$ cat config.mk
export PLATFORM = asap7
export DESIGN_NAME = quadrature_decoder_flat
export DESIGN_NICKNAME = d
export VERILOG_FILES = /design/src/rtl/quadrature_decoder_pkg.sv /design/src/rtl/quadrature_decoder_if.sv /design/src/rtl/quadrature_decoder_input_filter.sv /design/src/rtl/quadrature_decoder.sv /design/src/flat_wrapper.sv
export SDC_FILE = /design/constraint.sdc
export NUM_CORES = 1
export LEC_CHECK = 0
export BUFFER_PORTS_ARGS = -buffer_cell BUFx2_ASAP7_75t_R
export CORE_MARGIN = 1.2
export CORE_UTILIZATION = 55
export CORNER = BC
export DETAILED_ROUTE_END_ITERATION = 10
export PLACE_DENSITY = 0.78
export REMOVE_ABC_BUFFERS = 1
export SLEW_MARGIN = 30
export SYNTH_ARGS = -nofsm -noshare
export SYNTH_HDL_FRONTEND = slang
export SYNTH_HIERARCHICAL = 1
export SYNTH_MINIMUM_KEEP_SIZE = 0
export SYNTH_SLANG_ARGS = --single-unit
$ cat constraint.sdc
# times in ps, capacitances in fF
create_clock -name clk -period 400 [get_ports clk]
set_clock_uncertainty 15 [all_clocks]
set_input_delay 20 -clock clk [delete_from_list [all_inputs] [get_ports clk]]
set_output_delay 20 -clock clk [all_outputs]
set_load 3 [all_outputs]
$ cat src/rtl/quadrature_decoder_pkg.sv
// Shared types and helpers for the quadrature decoder.
// Holds the AB state type, the four Gray-code states and the step classifier.
package qdec_pkg;

    typedef logic [1:0] ab_t;

    // AB states written as {A, B}
    localparam ab_t AB_00 = 2'b00;
    localparam ab_t AB_10 = 2'b10;
    localparam ab_t AB_11 = 2'b11;
    localparam ab_t AB_01 = 2'b01;

    typedef enum logic [1:0] {
        STEP_NONE,
        STEP_UP,
        STEP_DOWN,
        STEP_ERR
    } step_t;

    // Successor of a state in the forward sequence 00 -> 10 -> 11 -> 01 -> 00
    function automatic ab_t next_fwd(input ab_t state);
        ab_t result;
        case (state)
            AB_00:   result = AB_10;
            AB_10:   result = AB_11;
            AB_11:   result = AB_01;
            default: result = AB_00;
        endcase
        return result;
    endfunction

    // Classifies a transition; both bits changing at once is an error
    function automatic step_t classify(input ab_t prev, input ab_t cur);
        step_t result;
        if (cur == prev) begin
            result = STEP_NONE;
        end else if (cur == next_fwd(prev)) begin
            result = STEP_UP;
        end else if (prev == next_fwd(cur)) begin
            result = STEP_DOWN;
        end else begin
            result = STEP_ERR;
        end
        return result;
    endfunction

endpackage

$ cat src/rtl/quadrature_decoder_if.sv
// Counter-side bus of the quadrature decoder.
// The decoder drives it through the master modport; the up/down counter
// listens through the slave modport.
interface quadrature_decoder_if #(
    parameter int N = 4
);
    logic         enable;
    logic         upCount;
    logic         load;
    logic [N-1:0] loadValue;
    logic         errorTick;

    modport master (
        output enable,
        output upCount,
        output load,
        output loadValue,
        output errorTick
    );

    modport slave (
        input enable,
        input upCount,
        input load,
        input loadValue,
        input errorTick
    );
endinterface

$ cat src/rtl/quadrature_decoder_input_filter.sv
// Synchroniser plus persistence filter for one asynchronous encoder input.
// A new level is accepted only after it has been seen for FILTER_LEN
// consecutive synchronised cycles.
module input_filter #(
    parameter int SYNC_STAGES = 2,
    parameter int FILTER_LEN  = 4
) (
    input  logic clk,
    input  logic reset,
    input  logic async_in,
    output logic filt_out
);

    localparam int CNT_W = $clog2(FILTER_LEN + 1);

    logic [SYNC_STAGES-1:0] sync_chain;
    logic [CNT_W-1:0]       hold_count;
    logic                   synced;

    assign synced = sync_chain[SYNC_STAGES-1];

    // Shift the raw input through the metastability chain
    always_ff @(posedge clk) begin
        if (reset) begin
            sync_chain <= '0;
        end else begin
            sync_chain <= {sync_chain[SYNC_STAGES-2:0], async_in};
        end
    end

    // Count consecutive disagreeing cycles and accept the level on the last one
    always_ff @(posedge clk) begin
        if (reset) begin
            hold_count <= '0;
            filt_out   <= 1'b0;
        end else if (synced == filt_out) begin
            hold_count <= '0;
        end else if (hold_count == CNT_W'(FILTER_LEN - 1)) begin
            hold_count <= '0;
            filt_out   <= synced;
        end else begin
            hold_count <= hold_count + CNT_W'(1);
        end
    end

endmodule

$ cat src/rtl/quadrature_decoder.sv
// Quadrature encoder front end for the generic up/down counter.
// Filters chA/chB/index, decodes direction, flags illegal AB jumps and
// issues index reloads. Build with QDEC_X4_EN for x4 decoding; without it
// only the 01<->00 edge counts (x1 decoding).
module quadrature_decoder
    import qdec_pkg::*;
#(
    parameter int N           = 4,
    parameter int SYNC_STAGES = 2,
    parameter int FILTER_LEN  = 4,
    parameter int INDEX_VALUE = 0
) (
    input  logic                    clk,
    input  logic                    reset,
    input  logic                    chA,
    input  logic                    chB,
    input  logic                    index,
    quadrature_decoder_if.master    bus
);

    logic  filt_a;
    logic  filt_b;
    logic  filt_idx;
    ab_t   cur_ab;
    ab_t   prev_ab;
    logic  primed;
    logic  idx_prev;
    step_t step_raw;
    step_t step_counted;
    logic  next_enable;
    logic  next_up;
    logic  next_load;
    logic  next_error;

    input_filter #(.SYNC_STAGES(SYNC_STAGES), .FILTER_LEN(FILTER_LEN)) u_filt_a (
        .clk(clk), .reset(reset), .async_in(chA), .filt_out(filt_a)
    );

    input_filter #(.SYNC_STAGES(SYNC_STAGES), .FILTER_LEN(FILTER_LEN)) u_filt_b (
        .clk(clk), .reset(reset), .async_in(chB), .filt_out(filt_b)
    );

    input_filter #(.SYNC_STAGES(SYNC_STAGES), .FILTER_LEN(FILTER_LEN)) u_filt_idx (
        .clk(clk), .reset(reset), .async_in(index), .filt_out(filt_idx)
    );

    assign cur_ab        = {filt_a, filt_b};
    assign bus.loadValue = N'(INDEX_VALUE);

    // Decode the filtered AB change and index edge into next-cycle strobes
    always_comb begin
        step_raw     = STEP_NONE;
        step_counted = STEP_NONE;
        next_enable  = 1'b0;
        next_up      = 1'b0;
        next_load    = filt_idx & ~idx_prev;
        if (primed && (cur_ab != prev_ab)) begin
            step_raw = classify(prev_ab, cur_ab);
        end
`ifdef QDEC_X4_EN
        step_counted = step_raw;
`else
        if ((step_raw == STEP_UP) && (prev_ab == AB_01) && (cur_ab == AB_00)) begin
            step_counted = STEP_UP;
        end else if ((step_raw == STEP_DOWN) && (prev_ab == AB_00) && (cur_ab == AB_01)) begin
            step_counted = STEP_DOWN;
        end
`endif
        next_error = (step_raw == STEP_ERR);
        if (!next_load) begin
            next_enable = (step_counted == STEP_UP) || (step_counted == STEP_DOWN);
            next_up     = (step_counted == STEP_UP);
        end
    end

    // Track the last decoded AB state, the primed flag and the index level
    always_ff @(posedge clk) begin
        if (reset) begin
            prev_ab  <= AB_00;
            primed   <= 1'b0;
            idx_prev <= 1'b0;
        end else begin
            idx_prev <= filt_idx;
            if (cur_ab != prev_ab) begin
                prev_ab <= cur_ab;
                primed  <= 1'b1;
            end
        end
    end

    // Register the one-cycle strobes toward the counter
    always_ff @(posedge clk) begin
        if (reset) begin
            bus.enable    <= 1'b0;
            bus.upCount   <= 1'b0;
            bus.load      <= 1'b0;
            bus.errorTick <= 1'b0;
        end else begin
            bus.enable    <= next_enable;
            bus.upCount   <= next_up;
            bus.load      <= next_load;
            bus.errorTick <= next_error;
        end
    end

endmodule

$ cat src/flat_wrapper.sv
// flat-port wrapper written by rule: the top's interface ports become plain ports
module quadrature_decoder_flat import qdec_pkg::*;
#(
    parameter int N           = 4,
    parameter int SYNC_STAGES = 2,
    parameter int FILTER_LEN  = 4,
    parameter int INDEX_VALUE = 0
)
  (clk, reset, chA, chB, index, bus_enable, bus_upCount, bus_load, bus_loadValue, bus_errorTick);
  quadrature_decoder_if #(.N(N)) bus_i ();
  input  logic clk;
  input  logic reset;
  input  logic chA;
  input  logic chB;
  input  logic index;
  output wire logic [$bits(bus_i.enable)-1:0] bus_enable;
  output wire logic [$bits(bus_i.upCount)-1:0] bus_upCount;
  output wire logic [$bits(bus_i.load)-1:0] bus_load;
  output wire logic [$bits(bus_i.loadValue)-1:0] bus_loadValue;
  output wire logic [$bits(bus_i.errorTick)-1:0] bus_errorTick;
  assign bus_enable = bus_i.enable;
  assign bus_upCount = bus_i.upCount;
  assign bus_load = bus_i.load;
  assign bus_loadValue = bus_i.loadValue;
  assign bus_errorTick = bus_i.errorTick;
  quadrature_decoder #(.N(N), .SYNC_STAGES(SYNC_STAGES), .FILTER_LEN(FILTER_LEN), .INDEX_VALUE(INDEX_VALUE)) u_core (.clk(clk), .reset(reset), .chA(chA), .chB(chB), .index(index), .bus(bus_i));
endmodule
$ cat asap7_excerpts/config.mk
# From asap7/config.mk (excerpt)
# A value set with ?= is a default, which the design's own settings replace.
export DONT_USE_CELLS          = *x1p*_ASAP7* *xp*_ASAP7*
export DONT_USE_CELLS          += SDF* ICG*
export IO_PLACER_H             ?= M4
export IO_PLACER_V             ?= M5
export PLACE_DENSITY ?= 0.60
export MIN_ROUTING_LAYER       ?= M2
export MIN_CLK_ROUTING_LAYER   ?= M4
export MAX_ROUTING_LAYER       ?= M7
$ cat asap7_excerpts/tech.lef
# From asap7/lef/asap7_tech_1x_201209.lef (excerpt)
LAYER M1
  TYPE ROUTING ;
  DIRECTION VERTICAL ;
  PITCH 0.036 ;
  WIDTH 0.018 ;
END M1
LAYER M2
  TYPE ROUTING ;
  DIRECTION HORIZONTAL ;
  WIDTH 0.018 ;
  PITCH 0.045 0.036 ;
END M2
LAYER M3
  TYPE ROUTING ;
  DIRECTION VERTICAL ;
  PITCH 0.036 ;
  WIDTH 0.018 ;
END M3
LAYER M4
  TYPE ROUTING ;
  DIRECTION HORIZONTAL ;
  PITCH 0.048 ;
  WIDTH 0.024 ;
END M4
LAYER M5
  TYPE ROUTING ;
  DIRECTION VERTICAL ;
  PITCH 0.048 ;
  WIDTH 0.024 ;
END M5
LAYER M6
  TYPE ROUTING ;
  DIRECTION HORIZONTAL ;
  PITCH 0.064 ;
  WIDTH 0.032 ;
END M6
LAYER M7
  TYPE ROUTING ;
  DIRECTION VERTICAL ;
  PITCH 0.064 ;
  WIDTH 0.032 ;
  TYPE ROUTING ;
  DIRECTION VERTICAL ;
END M7
# From asap7/lef/asap7sc7p5t_28_R_1x_220121a.lef (excerpt)
SITE asap7sc7p5t
  CLASS CORE ;
  SIZE 0.054 BY 0.270 ;
END asap7sc7p5t
$ cat asap7_excerpts/setRC.tcl
# From asap7/setRC.tcl (excerpt)
# kohm/um and fF/um, for estimates until the routed wires are extracted.
set_layer_rc -layer M2 -resistance 4.62311E-02 -capacitance 1.84542E-01
set_layer_rc -layer M3 -resistance 3.63251E-02 -capacitance 1.53955E-01
set_layer_rc -layer M4 -resistance 2.03083E-02 -capacitance 1.89434E-01
set_layer_rc -layer M5 -resistance 1.93005E-02 -capacitance 1.71593E-01
set_layer_rc -layer M6 -resistance 1.18619E-02 -capacitance 1.76146E-01
set_layer_rc -layer M7 -resistance 1.25311E-02 -capacitance 1.47030E-01
set_wire_rc -signal -resistance 3.23151E-02 -capacitance 1.73323E-01
set_wire_rc -clock -resistance 5.13971E-02 -capacitance 1.44549E-01
$ cat asap7_excerpts/cells.lib
/* Parts of the Liberty data used for synthesis and timing (excerpt, values as in the source).
   Cells: for some kinds of gate, the type with the most total area after synthesis of the first
   run. It also covers part of the worst setup path after layout of the first run. Some of that
   path's arcs have their delay table, in full. Of an arc's conditions, only those that set its
   delay on the path are kept. Further tables are examples, with their first few index points only.
   Units and nominal conditions, the same in each file, are given once. Other cells, attributes and
   tables are omitted. */
/* asap7/lib/NLDM/asap7sc7p5t_INVBUF_RVT_FF_nldm_220122.lib.gz */
library (asap7sc7p5t_INVBUF_RVT_FF_nldm_211120) {
  delay_model : table_lookup;
  capacitive_load_unit (1,ff);
  leakage_power_unit : "1pW";
  time_unit : "1ps";
  voltage_unit : "1V";
  input_threshold_pct_fall : 50;
  input_threshold_pct_rise : 50;
  nom_temperature : 0;
  nom_voltage : 0.77;
  output_threshold_pct_fall : 50;
  output_threshold_pct_rise : 50;
  slew_lower_threshold_pct_fall : 10;
  slew_lower_threshold_pct_rise : 10;
  slew_upper_threshold_pct_fall : 90;
  slew_upper_threshold_pct_rise : 90;
  operating_conditions (PVT_0P77V_0C) {
    process : 1;
    temperature : 0;
    voltage : 0.77;
  }
  lu_table_template (delay_template_7x7_x1) {
    variable_1 : input_net_transition;
    variable_2 : total_output_net_capacitance;
  }
  power_lut_template (power_template_7x7_x1) {
    variable_1 : input_transition_time;
    variable_2 : total_output_net_capacitance;
  }
  cell (INVx1_ASAP7_75t_R) {
    area : 0.04374;
    leakage_power () {
      value : 32.6162;
    }
    pin (Y) {
      direction : output;
      function : "!A";
      timing () {
        related_pin : "A";
        timing_sense : negative_unate;
        timing_type : combinational;
        cell_rise (delay_template_7x7_x1) {
          index_1 ("5, 10, 20, 40, 80, 160, 320");
          index_2 ("0.72, 1.44, 2.88, 5.76, 11.52, 23.04, 46.08");
          values ( \
            "5.14806, 7.10554, 10.9386, 18.4988, 33.611, 63.8098, 124.057", \
            "6.61307, 8.77241, 12.5882, 20.1878, 35.2695, 65.3812, 125.717", \
            "8.68634, 11.5546, 16.0743, 23.6779, 38.7117, 68.7532, 129.057", \
            "11.5826, 15.3862, 21.4407, 30.6086, 45.8807, 76.0423, 136.01", \
            "15.5679, 20.7902, 28.861, 41.2033, 59.6935, 89.9615, 149.886", \
            "21.3729, 28.3053, 39.0587, 55.8996, 80.5968, 117.616, 178.899", \
            "30.1036, 39.2435, 53.6985, 75.924, 109.691, 159.007, 233.942" \
          );
        }
      }
      internal_power () {
        related_pin : "A";
        rise_power (power_template_7x7_x1) {
          index_1 ("5, 10");
          index_2 ("0.72, 1.44");
          values ( \
            "0.156114, 0.160783", \
            "0.150311, 0.153121" \
          );
        }
      }
    }
    pin (A) {
      direction : input;
      capacitance : 0.683716;
    }
  }
}
/* asap7/lib/NLDM/asap7sc7p5t_SIMPLE_RVT_FF_nldm_211120.lib.gz */
library (asap7sc7p5t_SIMPLE_RVT_FF_nldm_250407) {
  lu_table_template (delay_template_7x7) {
    variable_1 : input_net_transition;
    variable_2 : total_output_net_capacitance;
  }
  cell (AND3x1_ASAP7_75t_R) {
    area : 0.08748;
    cell_leakage_power : 64.4823;
    leakage_power () {
      value : 64.4823;
    }
    pin (Y) {
      direction : output;
      function : "(A * B * C)";
    }
    pin (A) {
      direction : input;
      capacitance : 0.653322;
    }
    pin (B) {
      direction : input;
      capacitance : 0.612447;
    }
    pin (C) {
      direction : input;
      capacitance : 0.645417;
    }
  }
  cell (NOR2x1_ASAP7_75t_R) {
    area : 0.08748;
    cell_leakage_power : 45.8729;
    leakage_power () {
      value : 45.8729;
    }
    pin (Y) {
      direction : output;
      function : "(!A * !B)";
    }
    pin (A) {
      direction : input;
      capacitance : 1.08944;
    }
    pin (B) {
      direction : input;
      capacitance : 1.10419;
    }
  }
  cell (XNOR2x1_ASAP7_75t_R) {
    area : 0.17496;
    pin (Y) {
      direction : output;
      function : "(A * B) + (!A * !B)";
      timing () {
        related_pin : "A";
        timing_sense : positive_unate;
        timing_type : combinational;
        when : "B";
        cell_rise (delay_template_7x7) {
          index_1 ("5, 10, 20, 40, 80, 160, 320");
          index_2 ("0.72, 1.44, 2.88, 5.76, 11.52, 23.04, 46.08");
          values ( \
            "14.2597, 15.7029, 18.1347, 22.3481, 30.1342, 45.3135, 75.551", \
            "15.6553, 17.0891, 19.5272, 23.7605, 31.5682, 46.7552, 76.9985", \
            "18.3108, 19.7479, 22.2074, 26.4776, 34.3019, 49.4964, 79.7535", \
            "22.0157, 23.4673, 25.9802, 30.3167, 38.2569, 53.5025, 83.7534", \
            "27.0161, 28.5435, 31.0956, 35.4713, 43.4078, 58.7253, 89.0215", \
            "33.5399, 35.2194, 37.9439, 42.4602, 50.4566, 65.6274, 95.9847", \
            "42.0291, 43.9514, 47.0191, 51.8375, 59.9364, 75.2421, 105.606" \
          );
        }
      }
    }
    pin (A) {
      direction : input;
      capacitance : 1.68122;
    }
    pin (B) {
      direction : input;
      capacitance : 1.69924;
    }
  }
  cell (XOR2x1_ASAP7_75t_R) {
    area : 0.17496;
    cell_leakage_power : 156.966;
    leakage_power () {
      value : 156.966;
    }
    pin (Y) {
      direction : output;
      function : "(A * !B) + (!A * B)";
    }
    pin (A) {
      direction : input;
      capacitance : 1.70045;
    }
    pin (B) {
      direction : input;
      capacitance : 1.69692;
    }
  }
}
/* asap7/lib/NLDM/asap7sc7p5t_SEQ_RVT_FF_nldm_220123.lib */
library (asap7sc7p5t_SEQ_RVT_FF_nldm_220123) {
  power_lut_template (passive_power_template_7x1) {
    variable_1 : input_transition_time;
  }
  cell (DFFHQNx1_ASAP7_75t_R) {
    area : 0.2916;
    leakage_power () {
      value : 150.698;
    }
    pin (QN) {
      direction : output;
      function : "IQN";
    }
    pin (CLK) {
      direction : input;
      capacitance : 0.52201;
      internal_power () {
        when : "(!D * !QN)";
        fall_power (passive_power_template_7x1) {
          index_1 ("5, 10");
          values ( \
            "0.729938, 0.724046" \
          );
        }
      }
    }
    pin (D) {
      direction : input;
      capacitance : 0.62135;
    }
    ff (IQN,IQNN) {
      clocked_on : "CLK";
      next_state : "!D";
    }
  }
}
; ---- Use of the excerpt's cells after synthesis of the first run
[synth_cell_usage]
columns = cell, n, area_um2
row1 = DFFHQNx1, 26, 7.582
row2 = INVx1, 16, 0.700
row3 = AND3x1, 7, 0.612
row4 = XOR2x1, 3, 0.525
row5 = NOR2x1, 5, 0.437
row6 = XNOR2x1, 1, 0.175
row7 = other types (14), 35, 3.893
row8 = all cells, 93, 13.924

; ---- Slew, load and delay along the final worst setup path of the first run
; With extracted wires. A load is pins plus wire; the timer also models wire resistance, so a delay can differ from the table's value at that load.
[layout_launch]
kind = flip-flop to flip-flop
launch_clk_at_ps = 35.2
[layout_arcs]
columns = cell, arc, edge_in_out, wire_delay_in_ps, input_transition_ps, fanout, output_load_fF, arc_delay_ps
row1 = DFFHQNx1, CLK -> QN, rise -> fall, 0.0, 30.4, 3, 3.98, 51.1
row2 = INVx1, A -> Y, fall -> rise, 0.1, 31.1, 3, 3.48, 20.7
row3 = XNOR2x1, A -> Y, rise -> rise, 0.3, 27.9, 3, 3.02, 23.8
row4 = AND5x2, E -> Y, rise -> rise, 0.2, 26.7, 1, 0.70, 30.5
[layout_capture]
t_arrival_ps = 162.1
t_required_ps = 413.1
path_slack_ps = 251.0

==> results.txt, run 1 <==
Status - completed
Final slew viol count - 0
Post-DR wirelength/cell - 1.14 µm
Worst EP arrival - 162 ps
Via density - 4.95
Antenna cells - 0
RSZ-0062 raised after global routing - false
Total CTS buffers - 3
Nets - 118
Die span in x - 7.43 µm
Root Driver - BUFx2
CP Data Required Time - 413 ps
Net Sw Power - 0.0000339 W
PwrDens - 9370 nW/µm²
DRC - 0
# IOs - 13
WHS Path Cells - 4
Post-CTS setup buffer count - 0
Clock Path Buffers - 2
Synth top area cells - DFFHQNx1 (54%), INVx1 (5.0%), AND3x1 (4.4%)
DP Cell Count - 136
Die ar. - 55.2 µm²
Worst Hold Class - primary input to register
Detailed router's first-iteration violation count - 23
Endpoints failing hold - 0
Number of cells on the worst reg-to-reg path - 3
Vias in the first global route - 793
Initial Util - 57.7%
Design area - 16.3 µm²
Crit end category - register
Share of post-route cells with drive strength above 1 - 37.5%
Clock tree sinks - 26
Period minus WS final - 149 ps
Resize count post-CTS - 0
Post-route setup TNS - 0 ps
# port buffers - 8
TritonCTS clock tree - built
Hold buffers post-CTS - 8
Final ANT Viol Nets - 0
Leakage - 9.37 nW
Final setup vio count - 0
Max-cap violation count - 0
Num rows - 18
Vias - 732
Die height - 7.43 µm
Htree depth - 1
Int Pwr - 0.000119 W
Slew HR - 89.2%
IR drop worst, VDD - 3.36 mV
Pin count of the biggest net entering global routing - 15
Clock network latency to the later pin of the worst-skew pair - 36 ps
Routed WL - 168 µm
Area Overhead vs Synth - 17.2%
Cell area after placement - 15.4 µm²
Final Instance Count excl. Fillers - 148
Yosys cell types - 20
CP Launch Type - register
Sequential fraction of the synthesis area - 54.5%
Worst hold slack - 1.22 ps
Global-route wire length before repair - 312 µm
Sw frac - 22.2%
Post-synth top area share - 54.5%
Seq pwr share - 65.2%
Worst-path clk slew - 31 ps
Clock network power share - 29.4%
Synth area leader - DFFHQNx1
Fmax - 6710 MHz
Post-detail-place hpwl - 126 µm
GPL Wtd Cong - 0.459
Core area - 24.1 µm²
Pwr Total - 0.000153 W
Initial DRT Pass Iterations - 2
Final period utilization - 37.3%
Cell Area, Synth - 13.9 µm²
Slew @ Worst Pin - 34.5 ps
Average cell area after synthesis - 0.150 µm²
Largest fanout on the critical path - 3
Combinational power share - 5.4%
GRT Total Usage - 4.18%
Grt ovf - 0
Critical setup path kind - register to register
Flops & latches, synth - 26
Syn Inst Count - 93
Warnings from Yosys - 36
[power by group through the flow]
stage          clock network, W   logic [W]  registers (W)
6_report              0.0000449  0.00000827      0.0000997
5_1_grt               0.0000468  0.00000873      0.0000998
4_1_cts               0.0000452  0.00000811      0.0000997
3_5_place_dp                  0  0.00000638       0.000103
3_3_place_gp                  0  0.00000629       0.000103
2_1_floorplan                 0  0.00000466       0.000103
[cell type report]
| class | count | area, µm² |
|---|---|---|
| fillers | 110 | 7.83 |
| flip-flops and latches | 26 | 7.58 |
| multi-input cells | 46 | 5.31 |
| repair buffers | 16 | 1.17 |
| well taps | 36 | 1.05 |
| inverters | 16 | 0.700 |
| clock buffers | 4 | 0.335 |
| tie cells | 4 | 0.175 |
[synthesized netlist by cell type]
master     n
BUFx2      4
OA211x2    3
OR2x2      3
XOR2x1     3
XNOR2x1    1
INVx1     16
AND2x2     6
DFFHQNx1  26
AND3x1     7
TIELOx1    1
OA31x2     1
AND3x2     1
NAND2x1    4
AND4x2     3
XOR2x2     3
AND5x1     1
XNOR2x2    1
AND5x2     1
NOR2x1     5
OAI21x1    3
[per-stage QoR]
stage	setup WS [ps]	util (%)
3_5_place_dp	250	63.8
6_report	251	67.6
3_3_place_gp	253	63.8
2_1_floorplan	254	-
5_1_grt	245	67.6
4_1_cts	250	67.6
[per-layer routing]
layer	vias up	part of all wire [%]	routed length (µm)	track usage (%)
M6	0	0	0	0
M2	386	36	60	7.30
M1	315	-	-	-
M5	0	3.0	5	1.41
M3	23	55	93	9.71
M4	8	5.4	9	1.67
M7	-	0	0	0
[worst max-delay path, stage by stage, from the launching register on]
cell	delay [ps]
DFFHQNx1	51
INVx1	21
XNOR2x1	24
AND5x2	31
[registers in the layout, summed over array words and instances (netlist names)]
register and cells:
u_core/bus.upCount 1, u_core/u_filt_idx/filt_out 1, u_core/primed 1, u_core/bus.errorTick 1
u_core/bus.load 1, u_core/u_filt_idx/hold_count 3, u_core/u_filt_b/hold_count 3, u_core/u_filt_b/sync_chain 2
u_core/u_filt_a/filt_out 1, u_core/u_filt_b/filt_out 1, u_core/u_filt_a/hold_count 3, u_core/idx_prev 1
u_core/bus.enable 1, u_core/u_filt_idx/sync_chain 2, u_core/u_filt_a/sync_chain 2, u_core/prev_ab 2
[placed cells by master, fill, tap and decap left out]
master	synthesis	final
TIELOx1	1	4
NAND2x1	4	4
AND5x1	1	1
AND3x1	7	7
AND5x2	1	1
NOR2x1	5	5
XOR2x1	3	3
OR2x2	3	3
OAI21x1	3	3
BUFx4f	0	1
BUFx2	4	19
DFFHQNx1	26	26
INVx1	16	16
XNOR2x1	1	1
OA211x2	3	3
XNOR2x2	1	1
AND3x2	1	1
OA31x2	1	1
AND2x2	6	6
AND4x2	3	3
XOR2x2	3	3
[cells by family (layout without fill, tap and decap cells)]
group	count (synthesis)	in the layout	synth area share, %
AOI/OAI and AO/OA	7	7	6.60
xor gates and xnor gates	8	8	9.63
buffers and inverters	20	36	7.12
DFF	26	26	54.5
other	1	4	0.314
and+or+nand+nor	31	31	21.9
[worst paths after layout]
kind                                                                  from                                         end  slack [ps]
worst max-delay path                 u_core/u_filt_b/filt_out$_SDFFE_PP0P_                u_core/bus.enable$_SDFF_PP0_         251
worst min-delay path                                                 index  u_core/u_filt_idx/sync_chain[0]$_SDFF_PP0_           1
worst max register to register       u_core/u_filt_b/filt_out$_SDFFE_PP0P_                u_core/bus.enable$_SDFF_PP0_         251
worst min register to register  u_core/u_filt_idx/sync_chain[0]$_SDFF_PP0_  u_core/u_filt_idx/sync_chain[1]$_SDFF_PP0_          18
(Power assumes the default switching activity.)
==> run 2, diff against run 1 <==
--- a/config.mk
+++ b/config.mk
@@ -7,10 +7,10 @@
 export LEC_CHECK = 0
 export BUFFER_PORTS_ARGS = -buffer_cell BUFx2_ASAP7_75t_R
 export CORE_MARGIN = 1.2
-export CORE_UTILIZATION = 55
+export CORE_UTILIZATION = 50
 export CORNER = BC
 export DETAILED_ROUTE_END_ITERATION = 10
-export PLACE_DENSITY = 0.78
+export PLACE_DENSITY = 0.74
 export REMOVE_ABC_BUFFERS = 1
 export SLEW_MARGIN = 30
 export SYNTH_ARGS = -nofsm -noshare
==> constraint.sdc (replaced) <==
# times in ps, capacitances in fF
create_clock -name clk -period 120 [get_ports clk]
set_clock_uncertainty 15 [all_clocks]
set_input_delay 6 -clock clk [delete_from_list [all_inputs] [get_ports clk]]
set_output_delay 6 -clock clk [all_outputs]
set_load 3 [all_outputs]
==> run 2 against run 1 <==
  * The run now ends with negative setup slack unresolved
  * Fmax is 15% higher
  * Worst setup slack got worse by 260 ps
  * Clock power grew to 2.8 times the previous value
  * Final cell count rose by 14%
  * Sequential power grew to 3.3 times the previous value
  * Global-route usage is 0.15 points higher
  * Flip-flop and latch count is the same
  * Register-to-register slack lost 260 ps
  * Largest cell class unchanged
  * Highest routed layer unchanged
==> results.txt, run 2 (synthesis gave the netlist of run 1 again) <==
Clock network latency to the later pin of the worst-skew pair - 36 ps
Largest fanout on the critical path - 3
Area Overhead vs Synth - 30.4%
Clock tree sinks - 26
CP Launch Type - register
Status - finished, violations left
Period minus WS final - 129 ps
Detailed router's first-iteration violation count - 29
Critical setup path kind - register to register
Post-DR wirelength/cell - 1.08 µm
IR drop worst, VDD - 10.9 mV
DP Cell Count - 145
# IOs - 13
Biggest registers after layout - u_core/u_filt_a/hold_count (3), u_core/u_filt_b/hold_count (3), u_core/u_filt_idx/hold_count (3)
DRC - 0
CP Data Required Time - 135 ps
GPL Wtd Cong - 0.464
Number of cells on the worst reg-to-reg path - 3
Nets - 139
Die span in x - 7.68 µm
Via density - 4.77
Clock network power share - 25.4%
Global-route wire length before repair - 326 µm
Core area - 25.2 µm²
Die ar. - 58.9 µm²
Fmax - 7730 MHz
Grt ovf - 0
Final Instance Count excl. Fillers - 168
Vias - 802
Antenna cells - 0
Total CTS buffers - 3
Core Util, Final - 72.0%
Htree depth - 1
Num rows - 18
Worst EP arrival - 144 ps
Post-route setup TNS - -53.2 ps
Vias in the first global route - 866
Endpoints failing hold - 0
Final setup margin - -9.38 ps
Final period utilization - 108%
Failing checks - negative setup slack
Share of post-route cells with drive strength above 1 - 50.0%
Initial DRT Pass Iterations - 2
Die height - 7.68 µm
Seq pwr share - 67.5%
Slew HR - 90.8%
Worst-path clk slew - 28 ps
Commonest non-fill, non-tap cell in the layout - DFFHQNx1
Post-detail-place hpwl - 130 µm
Leading cell types in the layout, fill and taps excluded - DFFHQNx1 (26), BUFx2 (23), BUFx3 (15), INVx1 (12), AND3x1 (7)
Sw frac - 22.3%
PwrDens - 27,100 nW/µm²
TritonCTS clock tree - built
Initial Util - 55.3%
Final slew viol count - 0
Int Pwr - 0.000382 W
Routed WL - 181 µm
Final ANT Viol Nets - 0
Pwr Total - 0.000492 W
WHS Path Cells - 5
Slew @ Worst Pin - 29.4 ps
# port buffers - 8
Root Driver - BUFx2
Crit end category - register
RSZ-0062 raised after global routing - true
Combinational power share - 7.2%
Pin count of the biggest net entering global routing - 14
Fillers - 125
Final setup vio count - 15
Leakage - 12.0 nW
GRT Total Usage - 4.33%
Net Sw Power - 0.000109 W
Clock Path Buffers - 2
Max-cap violation count - 0
Worst Hold Class - primary input to register
## run 2: changes by cell type in the layout (fill, tap and decap cells not counted)
cell,before,now
BUFx3,0,15
BUFx6f,0,2
INVx2,0,4
INVx1,16,12
BUFx4f,1,0
BUFx2,19,23
## run 2: cell type report
type                            count  area [µm²]  share of cell area (%)
Timing Repair Buffer               37        3.06                    16.9
Tap cell                           36        1.05                    5.78
Tie cell                            4       0.175                   0.964
Sequential cell                    26        7.58                    41.8
Inverter                           16       0.758                    4.18
Clock buffer                        3       0.219                    1.20
Multi-Input combinational cell     46        5.31                    29.2
## run 2: worst max-delay path, stage by stage (launching register included)
cell and delay [ps]:
DFFHQNx1 45, BUFx3 18, XOR2x1 19, AND4x2 26
## run 2: repair_timing
action | 4_1_cts | 5_1_grt
resized for setup | 4 | 6
pin swaps | 10 | 2
hold endpoints to repair | 23 | 0
setup buffers | 2 | 2
setup endpoints to repair | 10 | 19
hold buffers | 16 | 0
## run 2: final timing paths
kind	end	slack, ps	startpoint
min reg2reg	u_core/u_filt_idx/sync_chain[1]$_SDFF_PP0_	19	u_core/u_filt_idx/sync_chain[0]$_SDFF_PP0_
max	u_core/u_filt_a/hold_count[2]$_SDFF_PP0_	-9	u_core/u_filt_a/filt_out$_SDFFE_PP0P_
min	u_core/u_filt_idx/sync_chain[1]$_SDFF_PP0_	2	reset
max reg2reg	u_core/u_filt_a/hold_count[2]$_SDFF_PP0_	-9	u_core/u_filt_a/filt_out$_SDFFE_PP0P_
## run 2: power groups by stage
stage	Clock [W]	Sequential (W)	Combinational [W]
finish	0.000125	0.000332	0.0000352
global route	0.000136	0.000332	0.0000372
CTS	0.000129	0.000332	0.0000348
detailed placement	0	0.000345	0.0000239
global placement	0	0.000345	0.0000235
floorplan	0	0.000345	0.0000155
## run 2: routing by layer
layer | part of all wire (%) | GRT usage [%] | routed length [µm]
M2 | 39 | 8.14 | 70
M3 | 51 | 9.18 | 93
M4 | 6.6 | 1.98 | 12
M5 | 2.2 | 1.74 | 4
M6 | 0 | 0 | 0
M7 | 0 | 0 | 0
## run 2: stage by stage
stage | setup slack (ps) | instance area (µm²) | hold WS (ps)
floorplan | -25.7 | 13.8 | -13.8
global placement | -13.8 | 16.2 | 4.90
detailed placement | -15.5 | 16.2 | 5.04
CTS | -10.3 | 17.8 | 1.40
global route | -14.8 | 18.2 | 1.54
finish | -9.38 | 18.2 | 1.98
==> run 3, diff against run 2 <==
--- a/config.mk
+++ b/config.mk
@@ -9,9 +9,11 @@
 export CORE_MARGIN = 1.2
 export CORE_UTILIZATION = 50
 export CORNER = BC
+export CTS_CLUSTER_SIZE = 8
 export DETAILED_ROUTE_END_ITERATION = 10
 export PLACE_DENSITY = 0.74
 export REMOVE_ABC_BUFFERS = 1
+export SKIP_CTS_REPAIR_TIMING = 1
 export SLEW_MARGIN = 30
 export SYNTH_ARGS = -nofsm -noshare
 export SYNTH_HDL_FRONTEND = slang
==> run 3 against run 2 <==
  * The run still ends with negative setup slack unresolved
  * Via count is 2.0% lower
  * Final cell count decreased by 1.2%
  * Combinational power is essentially flat
  * Routed wire length fell by 1.7%
  * Clock power about the same
  * Critical path type unchanged
  * Critical path depth did not move
  * Flip-flop and latch count unchanged
  * Sequential share of layout area increased by 0.58 points
  * Global-route usage down 0.39 points
==> results.txt, run 3 (synthesis gave the netlist of run 1 again) <==
Status - finished, violations left
Failing checks - negative setup slack
Hold Crit Endpoint - u_core/u_filt_b/sync_chain[1]$_SDFF_PP0_
DRC - 0
Worst Hold Class - primary input to register
Final setup margin - -9.57 ps
Nets - 137
Slew HR - 91.0%
Vias - 786
Post-detail-place hpwl - 130 µm
Number of cells on the worst reg-to-reg path - 3
Crit end category - register
Total CTS buffers - 3
Period minus WS final - 130 ps
Root Driver - BUFx2
Clock network latency to the later pin of the worst-skew pair - 36 ps
Die span in x - 7.68 µm
Post-DR wirelength/cell - 1.07 µm
Leading cell types in the layout, fill and taps excluded - DFFHQNx1 (26), BUFx2 (23), BUFx3 (14), INVx1 (13), AND3x1 (7)
Clock tree sinks - 26
Final ANT Viol Nets - 0
Routed wl M4 - 13 µm
Routed WL - 178 µm
Hold Startpoint - reset
Die height - 7.68 µm
Die ar. - 58.9 µm²
R2r setup slk - -10 ps
Via density - 4.73
GRT Total Usage - 3.93%
Htree depth - 1
Reg2reg end - u_core/u_filt_a/hold_count[2]$_SDFF_PP0_
PwrDens - 27,500 nW/µm²
Reg-to-Reg Start - u_core/u_filt_a/filt_out$_SDFFE_PP0P_
Initial DRT Pass Iterations - 2
Core area - 25.2 µm²
Max-cap violation count - 0
TritonCTS clock tree - built
Fmax - 7720 MHz
Grt ovf - 0
Final period utilization - 108%
# IOs - 13
Biggest registers after layout - u_core/u_filt_a/hold_count (3), u_core/u_filt_b/hold_count (3), u_core/u_filt_idx/hold_count (3)
CP Launch Type - register
Setup crit start - u_core/u_filt_a/filt_out$_SDFFE_PP0P_
Post-route setup TNS - -52.6 ps
Design area - 17.9 µm²
Worst-path clk slew - 29 ps
Slew @ Worst Pin - 28.9 ps
Global-route wire length before repair - 296 µm
Cell area after placement - 16.2 µm²
Final slew viol count - 0
Clock Path Buffers - 2
Routed length on M2 - 66 µm
Detailed router's first-iteration violation count - 22
GPL Wtd Cong - 0.464
Final setup vio count - 15
Leakage - 11.6 nW
Antenna cells - 0
Critical setup path kind - register to register
Largest fanout on the critical path - 3
IR drop worst, VDD - 10.9 mV
CP Data Required Time - 135 ps
Worst EP arrival - 145 ps
RSZ-0062 raised after global routing - true
Dpl ws - -15.5 ps
Area Overhead vs Synth - 28.6%
Endpoints failing hold - 0
Initial Util - 55.3%
Share of post-route cells with drive strength above 1 - 48.5%
Worst hold slack - 1.76 ps
Pin count of the biggest net entering global routing - 14
Pwr Total - 0.000492 W
# port buffers - 8
Commonest non-fill, non-tap cell in the layout - DFFHQNx1
Num rows - 18
Vias in the first global route - 787
WHS Path Cells - 5
M3 Wirelength - 94 µm
-- run 3: changes by cell type in the layout (fill, tap and decap cells not counted), sizes merged --
cell	change
BUF	-2
-- run 3: report_power, final --
part | switching (W) | leakage (nW) | total [W] | internal [W]
combinational | 0.0000158 | 7.18 | 0.0000352 | 0.0000194
sequential | 0.00000339 | 4.26 | 0.000332 | 0.000328
clock | 0.0000900 | 0.130 | 0.000124 | 0.0000345
total | 0.000109 | 11.6 | 0.000492 | 0.000382
-- run 3: how the worst max path moves through the flow --
stage,end,cells past startpoint,slack [ps]
floorplan,u_core/bus.enable$_SDFF_PP0_,3,-26
global placement,u_core/bus.enable$_SDFF_PP0_,3,-14
detailed placement,u_core/bus.enable$_SDFF_PP0_,3,-16
CTS,u_core/bus.enable$_SDFF_PP0_,3,-13
global route,u_core/u_filt_b/hold_count[2]$_SDFF_PP0_,3,-14
finish,u_core/u_filt_a/hold_count[2]$_SDFF_PP0_,3,-10
-- run 3: cell type report --
cell class	instances	area, µm²
Timing Repair Buffer	35	2.83
Fill cell	129	7.29
Tap cell	36	1.05
Inverter	16	0.744
Sequential cell	26	7.58
Tie cell	4	0.175
Clock buffer	3	0.219
Multi-Input combinational cell	46	5.31
-- run 3: metrics by stage --
step                cells  util [%]
floorplan              92         -
global placement      145      64.2
detailed placement    145      64.2
CTS                   148      65.1
global route          166      71.1
finish                166      71.1
-- run 3: critical path: stages (launching register included) --
cell and delay [ps]:
DFFHQNx1 46, BUFx3 18, XOR2x1 19, AND4x2 26
-- run 3: per-layer routing --
layer | global-route usage (%) | part of all wire (%) | up-vias
M7 | 0 | 0 | -
M6 | 0 | 0 | 0
M5 | 1.88 | 2.2 | 0
M4 | 1.98 | 7.3 | 7
M3 | 7.84 | 53 | 24
M2 | 7.58 | 37 | 404
M1 | - | - | 351
